==> src/rtl/bldc_commutator_pwm.sv <==
// rtl/bldc_commutator_pwm.sv - BLDC 6-step commutator with Hall debounce, soft-start PWM, dead-time and fault
// Drives three half-bridge phase codes from debounced Hall state, direction and ramped duty.
module bldc_commutator_pwm #(
    parameter int PWM_WIDTH    = 8,
    parameter int DEBOUNCE_CYC = 4,
    parameter int DEAD_CYC     = 8,
    parameter int RAMP_DIV     = 256,
    parameter int STALL_CYC    = 1000000,
    parameter int PER_WIDTH    = 20
) (
    input  logic                 clk,
    input  logic                 rst_n,
    input  logic                 enable,
    input  logic                 dir,
    input  logic [PWM_WIDTH-1:0] duty_cmd,
    input  logic [2:0]           hall,
    output logic [1:0]           a,
    output logic [1:0]           b,
    output logic [1:0]           c,
    output logic                 fault,
    output logic [PER_WIDTH-1:0] comm_period
);

    localparam int DBW = $clog2(DEBOUNCE_CYC + 1);
    localparam int DTW = $clog2(DEAD_CYC + 1);
    localparam int RW  = $clog2(RAMP_DIV + 1);
    localparam int SW  = $clog2(STALL_CYC + 2);
    localparam logic [DBW-1:0] DB_MAX    = DBW'(DEBOUNCE_CYC - 1);
    localparam logic [DTW-1:0] DEAD_LOAD = DTW'(DEAD_CYC - 1);
    localparam logic [RW-1:0]  RAMP_MAX  = RW'(RAMP_DIV - 1);
    localparam logic [SW-1:0]  STALL_LIM = SW'(STALL_CYC);
    localparam logic [5:0]     FLOAT     = 6'b010101;

    typedef enum logic [1:0] {IDLE, RUN, DEAD, FAULT} state_t;

    state_t               state;
    logic [2:0]           hall_s1, hall_s2, hall_cand, hall_db, hall_prev, hall_run;
    logic [1:0]           sync_fill;
    logic [DBW-1:0]       db_cnt;
    logic                 db_valid;
    logic                 dir_run;
    logic [DTW-1:0]       dead_cnt;
    logic [PWM_WIDTH-1:0] duty_cur, duty_nxt, pwm_cnt;
    logic [RW-1:0]        ramp_cnt, ramp_nxt;
    logic [SW-1:0]        stall_cnt;
    logic [PER_WIDTH-1:0] per_cnt;
    logic [5:0]           abc;
    logic                 pwm_on, hall_bad, hall_chg, stall_hit, active, step_chg;

    assign {a, b, c}  = abc;
    assign pwm_on     = (pwm_cnt < duty_cur) || (&duty_cur);
    assign hall_bad   = (hall_db == 3'b000) || (hall_db == 3'b111);
    assign hall_chg   = (hall_db != hall_prev);
    assign stall_hit  = (STALL_CYC != 0) && (stall_cnt == STALL_LIM);
    assign active     = (state == RUN) || (state == DEAD);
    assign step_chg   = (hall_db != hall_run) || (dir != dir_run);

    // dir=0 swaps the roles of the switching (H) and sinking (L) phases
    function automatic logic [5:0] pattern(input logic [2:0] h, input logic d, input logic on);
        logic [1:0] ph, hi, lo;
        ph = on ? 2'b11 : 2'b01;
        hi = d ? ph : 2'b00;
        lo = d ? 2'b00 : ph;
        case (h)
            3'b001:  pattern = {lo, 2'b01, hi};
            3'b010:  pattern = {hi, lo, 2'b01};
            3'b011:  pattern = {2'b01, lo, hi};
            3'b100:  pattern = {2'b01, hi, lo};
            3'b101:  pattern = {lo, hi, 2'b01};
            3'b110:  pattern = {hi, 2'b01, lo};
            default: pattern = FLOAT;
        endcase
    endfunction

    always_comb begin
        duty_nxt = duty_cur;
        ramp_nxt = ramp_cnt;
        if (duty_cur > duty_cmd) begin
            duty_nxt = duty_cmd;
            ramp_nxt = '0;
        end else if (duty_cur < duty_cmd) begin
            if (ramp_cnt == RAMP_MAX) begin
                duty_nxt = duty_cur + 1'b1;
                ramp_nxt = '0;
            end else begin
                ramp_nxt = ramp_cnt + 1'b1;
            end
        end else begin
            ramp_nxt = '0;
        end
    end

    // Debounce only starts once the synchroniser holds real samples
    always_ff @(posedge clk or negedge rst_n) begin
        if (!rst_n) begin
            hall_s1   <= 3'b000;
            hall_s2   <= 3'b000;
            sync_fill <= 2'b00;
            hall_cand <= 3'b000;
            db_cnt    <= '0;
            hall_db   <= 3'b000;
            db_valid  <= 1'b0;
            hall_prev <= 3'b000;
        end else begin
            hall_s1   <= hall;
            hall_s2   <= hall_s1;
            sync_fill <= {sync_fill[0], 1'b1};
            hall_prev <= hall_db;
            if (sync_fill[1]) begin
                if (hall_s2 != hall_cand) begin
                    hall_cand <= hall_s2;
                    db_cnt    <= '0;
                end else if (db_cnt != DB_MAX) begin
                    db_cnt <= db_cnt + 1'b1;
                end else begin
                    hall_db  <= hall_cand;
                    db_valid <= 1'b1;
                end
            end
        end
    end

    always_ff @(posedge clk or negedge rst_n) begin
        if (!rst_n) begin
            state       <= IDLE;
            abc         <= FLOAT;
            fault       <= 1'b0;
            comm_period <= '0;
            per_cnt     <= '0;
            stall_cnt   <= '0;
            duty_cur    <= '0;
            ramp_cnt    <= '0;
            pwm_cnt     <= '0;
            dead_cnt    <= '0;
            hall_run    <= 3'b000;
            dir_run     <= 1'b0;
        end else begin
            pwm_cnt <= pwm_cnt + 1'b1;

            if (active) begin
                if (hall_chg) begin
                    stall_cnt   <= '0;
                    comm_period <= per_cnt;
                    per_cnt     <= PER_WIDTH'(1);
                end else begin
                    if (stall_cnt != '1) stall_cnt <= stall_cnt + 1'b1;
                    if (per_cnt != '1)   per_cnt   <= per_cnt + 1'b1;
                end
            end else begin
                stall_cnt <= '0;
            end

            if (!enable) begin
                state    <= IDLE;
                abc      <= FLOAT;
                fault    <= 1'b0;
                duty_cur <= '0;
                ramp_cnt <= '0;
            end else begin
                case (state)
                    IDLE: begin
                        abc      <= FLOAT;
                        duty_cur <= '0;
                        ramp_cnt <= '0;
                        if (db_valid) begin
                            if (hall_bad) begin
                                state <= FAULT;
                                fault <= 1'b1;
                            end else begin
                                state    <= RUN;
                                hall_run <= hall_db;
                                dir_run  <= dir;
                                abc      <= pattern(hall_db, dir, pwm_on);
                            end
                        end
                    end
                    RUN, DEAD: begin
                        duty_cur <= duty_nxt;
                        ramp_cnt <= ramp_nxt;
                        if (hall_bad || (state == RUN && stall_hit)) begin
                            state    <= FAULT;
                            fault    <= 1'b1;
                            abc      <= FLOAT;
                            duty_cur <= '0;
                            ramp_cnt <= '0;
                        end else if (step_chg) begin
                            state    <= DEAD;
                            dead_cnt <= DEAD_LOAD;
                            hall_run <= hall_db;
                            dir_run  <= dir;
                            abc      <= FLOAT;
                            if (dir != dir_run) begin
                                duty_cur <= '0;
                                ramp_cnt <= '0;
                            end
                        end else if (state == RUN) begin
                            abc <= pattern(hall_run, dir_run, pwm_on);
                        end else if (dead_cnt == '0) begin
                            state <= RUN;
                            abc   <= pattern(hall_run, dir_run, pwm_on);
                        end else begin
                            dead_cnt <= dead_cnt - 1'b1;
                            abc      <= FLOAT;
                        end
                    end
                    default: begin
                        abc      <= FLOAT;
                        fault    <= 1'b1;
                        duty_cur <= '0;
                        ramp_cnt <= '0;
                    end
                endcase
            end
        end
    end

endmodule

==> config.mk <==
export PLATFORM = ihp-sg13g2
export DESIGN_NAME = bldc_commutator_pwm
export DESIGN_NICKNAME = d
export VERILOG_FILES = /design/src/rtl/bldc_commutator_pwm.sv
export SDC_FILE = /design/constraint.sdc
export NUM_CORES = 1
export LEC_CHECK = 0
export BUFFER_PORTS_ARGS = -buffer_cell sg13g2_buf_2
export CORE_MARGIN = 24
export CORE_UTILIZATION = 52
export DETAILED_ROUTE_END_ITERATION = 7
export PLACE_DENSITY = 0.72
export SYNTH_ARGS = -nofsm -noshare
export SYNTH_HDL_FRONTEND = slang
export SYNTH_SLANG_ARGS = --single-unit
==> constraint.sdc <==
create_clock -name clk -period 3.7 [get_ports clk]
set_clock_uncertainty 0.05 [all_clocks]
set_input_delay 0.185 -clock clk [delete_from_list [all_inputs] [get_ports clk]]
set_output_delay 0.185 -clock clk [all_outputs]
set_load 0.01 [all_outputs]
==> results of run 1 <==
-- metal layers --
metal	routed length, µm	vias up
Metal5	0	-
Metal4	610	0
Metal3	7680	123
Metal2	10800	2243
Metal1	-	2589
-- path summary, 6_finish.rpt --
check | slack (ns) | endpoint | from | depth (start not counted)
max | 2.00 | abc[4] | hall_db[1] | 8
min | 0.02 | duty_cur[5] | duty_cmd[5] | 3
max reg2reg | 2.00 | abc[4] | hall_db[1] | 8
min reg2reg | 0.14 | hall_s2[0] | hall_s1[0] | 0
max in group asynchronous | 2.38 | per_cnt[11] | rst_n | 6
min in group asynchronous | 0.36 | hall_prev[1] | rst_n | 2
-- power groups by stage --
stage	clock (mW)	sequential, mW	combinational [mW]
after floorplan	0	1.95	0.320
after global placement	0	1.97	0.402
after detailed placement	0	1.98	0.416
after CTS	1.81	1.96	0.422
after global routing	1.88	1.97	0.467
final	1.79	1.96	0.422
-- state kept, by name (all words and copies together) (netlist names) --
register	flops
abc	6
comm_period	20
db_cnt	3
db_valid	1
dead_cnt	4
dir_run	1
duty_cur	8
fault	1
hall_cand	3
hall_db	3
hall_prev	3
hall_run	3
hall_s1	3
hall_s2	3
per_cnt	20
pwm_cnt	8
ramp_cnt	9
stall_cnt	20
state	2
sync_fill	2
-- cell usage in the layout (no fill, tap or decap), types with 3 or more instances in the layout --
cell           instances
inv_1                 42
nand2b_1              14
dfrbpq_1             123
buf_8                 33
nor2_2                 4
nor4_1                 6
nor2b_1               11
nand2_1               47
a221oi_1               5
nor2_1                58
and3_1                 4
and4_1                 4
xor2_1                18
nand3_1               29
a21oi_2                5
nor3_1                19
o21ai_1               55
nand3b_1               7
buf_1                 43
a22oi_1               16
dlygate4sd3_1          7
xnor2_1               30
a21oi_1               43
and2_1                17
a21o_1                 3
mux2_1                30
nand4_1               18
buf_16                16
buf_2                 41
or2_1                 11
nor3_2                 4
-- kinds of logic after synthesis --
group,Yosys count,share of synthesized area
compound gates,127,0.107
xor+xnor,48,0.0600
buf+inv,83,0.0627
flops,123,0.519
mux,30,0.0469
other cells,1,0.000625
simple gates,261,0.203
-- per-stage QoR --
step,setup slack (ns),area [µm²],hold slack (ns)
after floorplan,2.39,11600,0.134
after global placement,2.06,11800,0.135
after detailed placement,2.01,11800,0.136
after CTS,2.00,13400,0.000733
after global routing,1.85,13400,0.0131
final,2.00,13400,0.0222
-- layout make-up --
class,instances,area (µm²)
inverter,37,201
multi-input combinational,466,4850
clock inverter,5,27.2
clock buffer,49,1500
sequential,123,6030
tie,1,7.26
timing repair buffer,91,798
fill,1025,8030
-- what timing repair did --
| action | 4_1_cts | 5_1_grt |
|---|---|---|
| gates resized for setup | 0 | 0 |
| hold endpoints to repair | 9 | 0 |
| hold buffers | 7 | 0 |
-- critical path, delay by kind of cell (launching register included) --
family	cells	cell delay (ns)
xor gates and xnor gates	1	0.13
and+or+nand+nor	3	0.52
AOI/OAI and AO/OA	2	0.29
DFF	1	0.26
buffers and inverters	2	0.30
==> flow_metrics.py, run 1 <==
metrics = {
    "pwr": {
        "seq_power_share": 0.470,
        "p_sw_frac": 0.199,
        "clkPwrFrac": 0.428,
        "peakVddDrop_mv": 3.69,
        "fin_total_pwr_mw": 4.17,
        "p_leak_nw": 599,
        "power_frac_comb": 0.101,
        "switching_power_mw": 0.831,
        "power_density_nw_per_um2": 311,
        "p_int_mw": 3.34,
    },
    "drt": {
        "routedWlPerCell_um": 24.8,
        "drt-total-wl_um": 19100,
        "drtIter0Drc": 343,
        "final_antenna_net_count": 0,
        "vias_per_cell": 6.42,
        "vias": 4955,
        "drc": 0,
        "first_pass_iters": 5,
    },
    "worst_setup_path": {
        "crit_slowest_cell": "and4_1",
        "arrival_ns": 1.86,
        "end_kind": "flip-flop",
        "setup.worst_path.start_class": "flip-flop",
        "crit_path_max_incr_delay_ns": 0.27,
        "crit_path_max_fanout": 8,
        "critPathKind": "reg -> reg",
        "cp.required_ns": 3.86,
        "path_cells": "buf_1 > xnor2_1 > and4_1 > inv_1 > a21oi_2 > nor2b_2 > nand2b_1 > a221oi_1",
    },
    "global_routing": {
        "gr-usage-metal4": 0.000793,
        "grt.busiest_layer": "Metal2",
        "grt_pass1_vias": 4973,
        "antenna_found_initial": 0,
        "grt_max_degree": 17,
        "grt_pass1_wl_um": 31300,
        "overflow": 0,
        "grt.metal2_usage": 0.179,
        "track_usage": 0.0673,
        "globalRoutemetal3Util": 0.0982,
    },
    "sta": {
        "setup_viol": 0,
        "fmax_mhz": 588,
        "rsz0062_at_grt": "false",
        "max_slew.worst_pin.slew_ns": 0.381,
        "timing.final.max_slew_violations": 0,
        "period_share": 0.460,
        "drv_fanout": 1,
        "max-slew-margin-rel": 0.848,
        "post-route-min-period_ns": 1.70,
        "timing.final.hold_violations": 0,
        "setup_tns_ns": 0,
    },
    "layout": {
        "utilization": 0.626,
        "area_delta_synth_final_pct": 15.5,
        "drive_gt1_frac": 0.142,
        "antenna_cells": 0,
        "fin_cells": 772,
        "nets": 784,
    },
    "yosys": {
        "synthMostInstantiatedCell": "dfrbpq_1",
        "yosysUniqueCellTypes": 36,
        "yosys.area.top_type": "dfrbpq_1",
        "synth.area.top_cells": "dfrbpq_1 (52%), mux2_1 (4.7%), o21ai_1 (4.3%)",
        "postSynthCellCount": 673,
        "synth-warning-count": 1,
        "synth-seq-cells": 123,
        "synth_area_um2": 11600,
        "synth.net_count": 688,
        "synth_top_flop_cell": "dfrbpq_1",
        "seq_area_frac_synth": 0.519,
        "synth_commonest_cells": "dfrbpq_1 (123), nor2_1 (58), o21ai_1 (55)",
        "synth_top_area_frac": 0.519,
        "avgSynthCellArea_um2": 17.3,
    },
    "floorplan": {
        "die_h_um": 197,
        "rows": 38,
        "core_area_um2": 21400,
        "floorplan.initialDensity": 0.541,
        "die_w_um": 197,
        "n_tap_cell": 0,
        "num_io_pins": 42,
        "die-area_um2": 39000,
    },
    "clock_tree": {
        "tritoncts": "done",
        "htree_levels": 5,
        "cts_root_buf": "buf_8",
        "cts_max_path_buffers": 3,
        "cts_setup_buffers": 0,
        "clk_latency_ns": 0.36,
        "clock-sinks": 123,
        "cts_made_buffers": 49,
        "cts.clk_slew.worst_paths_ns": 0.02,
    },
    "outcome": {
        "status": "finished, violations left",
        "violations": "fanout limit",
    },
    "place": {
        "placed_cells": 711,
        "dp_hpwl_um": 14000,
        "gp_congestion": 0.497,
        "portBuffers": 41,
    },
    "job": {
        "drv_cap": 0,
    },
    "hold_path": {
        "hold_class": "in -> reg",
    },
}
Power figures use the tool's default switching activity.
==> run 2, diff against run 1 <==
ABC_AREA = 1   (was unset)
PLACE_DENSITY = 0.75   (was 0.72)
clock period = 1.4 ns   (was 3.7 ns; I/O delays follow)
==> run 2 against run 1 <==
Effect of this change:
- the run ends with fanout limit, setup timing unresolved
- design area increased by 20%
- worst hold slack improved by 0.090 ns
- worst setup slack got worse by 2.6 ns
- count of clock-buffer cells in the layout increased by 2
- area after synthesis decreased by 2.5%
- synthesized cell count increased by 11%
- clock power increased to 2.7 times the previous value
- sequential share of layout area decreased by 7.3 points
- global-route usage increased by 2.3 points
- via count increased by 39%
- core utilization increased by 13 points
- total power increased to 3.3 times the previous value
- largest power group unchanged
- highest routed layer is now Metal5
==> flow_metrics.py, run 2 <==
metrics = {
    "outcome": {
        "violations": "fanout limit, setup timing",
        "status": "finished, violations left",
    },
    "place": {
        "place_area_um2": 13000,
        "gp_congestion": 0.532,
        "placed_cells": 952,
        "dpl_worst_slack_ns": -0.408,
        "dp_hpwl_um": 16400,
        "portBuffers": 41,
    },
    "yosys": {
        "synth-seq-cells": 123,
        "synth-warning-count": 1,
        "synth_top_flop_cell": "dfrbpq_1",
        "synth.net_count": 762,
        "synth.area.top_cells": "dfrbpq_1 (53%), nand2_1 (6.5%), nor2_1 (5.5%)",
        "synthMostInstantiatedCell": "dfrbpq_1",
        "yosys.area.top_type": "dfrbpq_1",
        "yosysUniqueCellTypes": 30,
        "synth_top_area_frac": 0.533,
        "postSynthCellCount": 747,
        "synth_area_um2": 11300,
        "avgSynthCellArea_um2": 15.1,
        "synth_commonest_cells": "dfrbpq_1 (123), inv_1 (111), nand2_1 (102)",
        "seq_area_frac_synth": 0.533,
    },
    "floorplan": {
        "rows": 38,
        "die-area_um2": 38200,
        "die_h_um": 196,
        "n_tap_cell": 0,
        "num_io_pins": 42,
        "floorplan.initialDensity": 0.535,
        "die_w_um": 196,
        "core_area_um2": 21200,
    },
    "clock_tree": {
        "clk_latency_ns": 0.37,
        "tritoncts": "done",
        "htree_levels": 5,
        "clock-sinks": 123,
        "cts_max_path_buffers": 3,
        "cts_made_buffers": 49,
        "cts_root_buf": "buf_8",
        "cts.clk_slew.worst_paths_ns": 0.03,
    },
    "layout": {
        "n_fill_cell": 794,
        "largestRegisters": "comm_period (20), per_cnt (20), stall_cnt (20)",
        "final_cell_mix": "buf_1 (242), dfrbpq_1 (109), inv_1 (92), nand2_1 (71), buf_2 (71)",
        "fin_cells": 1112,
        "layout_commonest_cell": "buf_1",
        "antenna_cells": 0,
        "drive_gt1_frac": 0.260,
        "multiInputGateArea_um2": 4900,
        "nets": 1122,
        "final_cell_area_um2": 16100,
        "area_delta_synth_final_pct": 42.3,
        "regArea_um2": 6050,
    },
    "drt": {
        "drtIter0Drc": 563,
        "first_pass_iters": 5,
        "routedWlPerCell_um": 25.1,
        "final_antenna_net_count": 0,
        "drc": 0,
        "drt-total-wl_um": 27900,
        "vias_per_cell": 6.19,
        "vias": 6878,
    },
    "worst_setup_path": {
        "timing.rr.start": "per_cnt[1]",
        "worstSetupEndpoint": "per_cnt[0]",
        "r2r_slack_ns": -0.61,
        "end_kind": "flip-flop",
        "setup.worst_path.start_class": "flip-flop",
        "critPathKind": "reg -> reg",
        "cp.required_ns": 1.59,
        "crit_path_max_fanout": 8,
        "ff2ff_path_depth": 15,
        "r2r-end": "per_cnt[0]",
        "critPathLaunch": "per_cnt[1]",
        "arrival_ns": 2.20,
    },
    "hold_path": {
        "min_from": "hall[1]",
        "hold_class": "in -> reg",
    },
    "pwr": {
        "fin_total_pwr_mw": 13.6,
        "peakVddDrop_mv": 15.0,
        "power_density_nw_per_um2": 842,
        "p_leak_nw": 463,
    },
    "sta": {
        "drv_fanout": 1,
        "setup_viol": 61,
        "fmax_mhz": 497,
        "timing.final.hold_violations": 0,
        "max_slew.worst_pin.slew_ns": 0.260,
        "worst_slack_ns": -0.613,
        "timing.final.max_slew_violations": 0,
        "rsz0062_at_grt": "true",
        "period_share": 1.44,
        "setup_tns_ns": -16.15,
        "max-slew-margin-rel": 0.896,
        "post-route-min-period_ns": 2.01,
    },
    "global_routing": {
        "overflow": 0,
        "antenna_found_initial": 0,
        "grt_pass1_wl_um": 41100,
        "grt_max_degree": 17,
        "grt_pass1_vias": 6467,
        "track_usage": 0.0899,
    },
    "job": {
        "drv_cap": 0,
    },
}
## run 2: cell types whose count changed in the layout (fill, tap and decap cells not counted), sizes merged, moves of 9 or more
cell	previous run	this run
buf	133	376
inv	42	116
nand2	49	116
nor3	23	49
mux2	30	7
nor2	62	85
xor2	18	2
and2	18	3
nand3	29	40
or2	11	0
nand2b	14	4
a21oi	48	57
## run 2: stage by stage
step | hold slack, ns | utilization
floorplan | 0.0522 | -
global placement | 0.111 | 0.615
detailed placement | 0.111 | 0.615
CTS | 0.0902 | 0.740
global route | 0.0909 | 0.760
finish | 0.112 | 0.760
## run 2: power by group
part,switching [mW],internal (mW)
Combinational,1.89,1.16
Clock,1.39,3.41
Sequential,0.201,5.51
Total,3.48,10.1
## run 2: worst min path at each step
| stage | end | depth (start not counted) |
|---|---|---|
| final | hall_s1[1] | 2 |
| after global routing | hall_s1[2] | 2 |
| after CTS | hall_s1[1] | 2 |
| after detailed placement | hall_s1[2] | 1 |
| after global placement | hall_s1[1] | 1 |
| after floorplan | hall_s1[0] | 0 |
## run 2: cells by family (layout without fill, tap and decap cells)
| kind of cell | count (synthesis) | after routing | share of synthesized area |
|---|---|---|---|
| AOI/OAI and AO/OA | 124 | 124 | 0.104 |
| xor gates and xnor gates | 25 | 25 | 0.0321 |
| buffers and inverters | 141 | 506 | 0.0784 |
| DFF | 123 | 123 | 0.533 |
| muxes | 7 | 7 | 0.0112 |
| other | 1 | 1 | 0.000641 |
| and+or+nand+nor | 326 | 326 | 0.241 |
## run 2: critical path, stage by stage (launching register included)
cell      delay (ns)
dfrbpq_2        0.19
nand2_2         0.07
nor3_2          0.12
nand4_1         0.20
nor3_2          0.13
nand4_1         0.11
buf_2           0.11
nor3_2          0.08
nand3_1         0.13
nor3_2          0.11
nand3_1         0.15
buf_1           0.11
buf_2           0.09
buf_8           0.09
nand3_1         0.06
nand2_1         0.08
## run 2: cell type report
type,instances,share of cell area
timing repair buffer,339,0.182
clock buffer,51,0.0944
multi-input combinational,482,0.304
inverter,111,0.0416
clock inverter,5,0.00169
sequential,123,0.376
tie,1,0.000451
## run 2: repair_timing
action                                  CTS  global route
hold buffers                             14             0
resized for setup                        87            60
setup buffers                            67            47
hold endpoints to repair                 18             0
endpoints found under the setup margin   69            88
pin swaps                                37            47
## run 2: metal layers
metal / global-route usage / vias to the layer above / wire, µm
Metal3: 0.122 / 467 / 10400
Metal4: 0.0112 / 4 / 3240
Metal1: - / 3268 / -
Metal5: 0 / - / 5
Metal2: 0.242 / 3139 / 14200
==> run 3, diff against run 2 <==
CORE_UTILIZATION = 40   (was 52)
PLACE_DENSITY = unset   (was 0.75)
==> run 3 against run 2 <==
Effect of this change:
- the flow still finishes with violations (fanout limit, setup timing)
- via count fell by 16%
- worst setup slack improved by 0.25 ns
- total power fell by 1.2%
- core utilization fell by 19 points
- fmax rose by 14%
- non-clock buffer count fell by 62
- count of clock-buffer cells in the layout did not move
- flip-flop and latch count did not move
- highest routed layer is now Metal4
==> flow_metrics.py, run 3 (synthesis results as in run 2) <==
metrics = {
    "outcome": {
        "status": "finished, violations left",
        "violations": "fanout limit, setup timing",
    },
    "clock_tree": {
        "cts_made_buffers": 49,
        "clock-sinks": 123,
        "cts_max_path_buffers": 3,
        "cts.clk_slew.worst_paths_ns": 0.03,
        "clk_latency_ns": 0.36,
        "tritoncts": "done",
        "cts_root_buf": "buf_8",
        "htree_levels": 5,
    },
    "drt": {
        "metal2_length_um": 11800,
        "first_pass_iters": 4,
        "top_layer": "Metal4",
        "dr_wl_metal4_um": 600,
        "drt-total-wl_um": 21600,
        "vias": 5773,
        "routedWlPerCell_um": 20.6,
        "final_antenna_net_count": 0,
        "vias_per_cell": 5.50,
        "dr_wl_metal3_um": 9250,
        "drc": 0,
        "drtIter0Drc": 248,
    },
    "global_routing": {
        "grt_pass1_vias": 5841,
        "antenna_found_initial": 0,
        "overflow": 0,
        "grt_pass1_wl_um": 34800,
        "grt_max_degree": 17,
        "track_usage": 0.0610,
    },
    "floorplan": {
        "die-area_um2": 46700,
        "core_area_um2": 27300,
        "die_h_um": 216,
        "num_io_pins": 42,
        "die_w_um": 216,
        "floorplan.initialDensity": 0.414,
        "rows": 43,
        "n_tap_cell": 0,
    },
    "worst_setup_path": {
        "timing.rr.start": "per_cnt[0]",
        "end_kind": "flip-flop",
        "ff2ff_path_depth": 13,
        "setup.worst_path.start_class": "flip-flop",
        "path_cells": "nand2_2 > nor3_2 > nand4_1 > nor3_2 > nand4_1 > nor3_2 > nand3_1 > nor3_2 > nand3_1 > buf_2 > buf_8 > nand3_1 > nand2_2",
        "r2r-end": "per_cnt[14]",
        "cp.required_ns": 1.60,
        "crit_slowest_cell": "dfrbpq_2",
        "critPathLaunch": "per_cnt[0]",
        "critPathKind": "reg -> reg",
        "cp_common_cell": "nor3_2",
        "r2r_slack_ns": -0.37,
        "arrival_ns": 1.96,
        "crit_path_max_incr_delay_ns": 0.19,
        "crit_path_max_fanout": 8,
    },
    "sta": {
        "worst_slack_ns": -0.367,
        "post-route-min-period_ns": 1.77,
        "period_share": 1.26,
        "timing.final.max_slew_violations": 0,
        "setup_viol": 37,
        "timing.final.hold_violations": 0,
        "worst_hold_slack_ns": 0.0271,
        "drv_fanout": 1,
        "fmax_mhz": 566,
        "rsz0062_at_grt": "true",
        "max_slew.worst_pin.slew_ns": 0.288,
        "max-slew-margin-rel": 0.885,
    },
    "layout": {
        "drive_gt1_frac": 0.274,
        "largestRegisters": "comm_period (20), per_cnt (20), stall_cnt (20)",
        "layout_commonest_cell": "buf_1",
        "antenna_cells": 0,
        "area_delta_synth_final_pct": 38.2,
        "final_cell_mix": "buf_1 (182), dfrbpq_1 (105), inv_1 (96), buf_2 (64), nor2_1 (63)",
        "utilization": 0.573,
        "nets": 1060,
    },
    "pwr": {
        "p_leak_nw": 839,
        "seq_power_share": 0.427,
        "power_frac_comb": 0.218,
        "power_density_nw_per_um2": 857,
        "peakVddDrop_mv": 25.6,
        "fin_total_pwr_mw": 13.4,
        "switching_power_mw": 3.21,
        "p_int_mw": 10.2,
        "p_sw_frac": 0.239,
        "clkPwrFrac": 0.355,
    },
    "place": {
        "dp_hpwl_um": 15100,
        "gp_congestion": 0.477,
        "portBuffers": 41,
        "dpl_worst_slack_ns": -0.337,
    },
    "hold_path": {
        "hold_class": "in -> async",
    },
    "job": {
        "drv_cap": 0,
    },
}
==> run 3: what timing repair did <==
item                       CTS  global route
pin swaps                   26            34
setup buffers               41            18
setup endpoints to repair   61            85
gates resized for setup     56            83
hold buffers                13             0
hold endpoints to repair    17             0
==> run 3: cell type report <==
type / instances / area, µm²
Clock buffer: 51 / 1520
Clock inverter: 5 / 27.2
Fill cell: 1469 / 11700
Inverter: 111 / 659
Multi-Input combinational cell: 482 / 4860
Sequential cell: 123 / 6060
Tie cell: 1 / 7.26
Timing Repair Buffer: 277 / 2510
==> run 3: worst max-delay path by stage <==
| stage | to | slack, ns |
|---|---|---|
| 4_1_cts | per_cnt[9] | -0.31 |
| 2_1_floorplan | per_cnt[10] | -0.39 |
| 5_1_grt | per_cnt[14] | -0.49 |
| 3_5_place_dp | per_cnt[9] | -0.34 |
| 3_3_place_gp | per_cnt[1] | -0.24 |
| 6_report | per_cnt[14] | -0.37 |
==> run 3: layer usage <==
metal	up-vias	global-route usage
Metal4	0	0.000554
Metal2	2532	0.149
Metal5	-	0
Metal1	3141	-
Metal3	100	0.0993
==> run 3: critical path: cells and delay by family, from the launching register on <==
kind,cells,cell delay (ns)
simple gates,11,1.21
buf+inv,2,0.22
flops,1,0.19
==> run 3: per-stage QoR <==
stage | area [µm²] | std cells | TNS (ns)
finish | 15600 | 1050 | -7.93
global route | 15600 | 1050 | -14.68
CTS | 15200 | 1038 | -6.89
detailed placement | 12900 | 930 | -8.83
global placement | 12900 | 930 | -6.41
floorplan | 11400 | 747 | -8.12
==> run 3: power by group through the flow <==
stage,Combinational (mW),Sequential (mW),Clock (mW)
2_1_floorplan,1.59,5.73,0
3_3_place_gp,2.49,5.74,0
3_5_place_dp,2.51,5.75,0
4_1_cts,2.60,5.72,4.81
5_1_grt,3.25,5.77,5.00
6_report,2.92,5.72,4.76
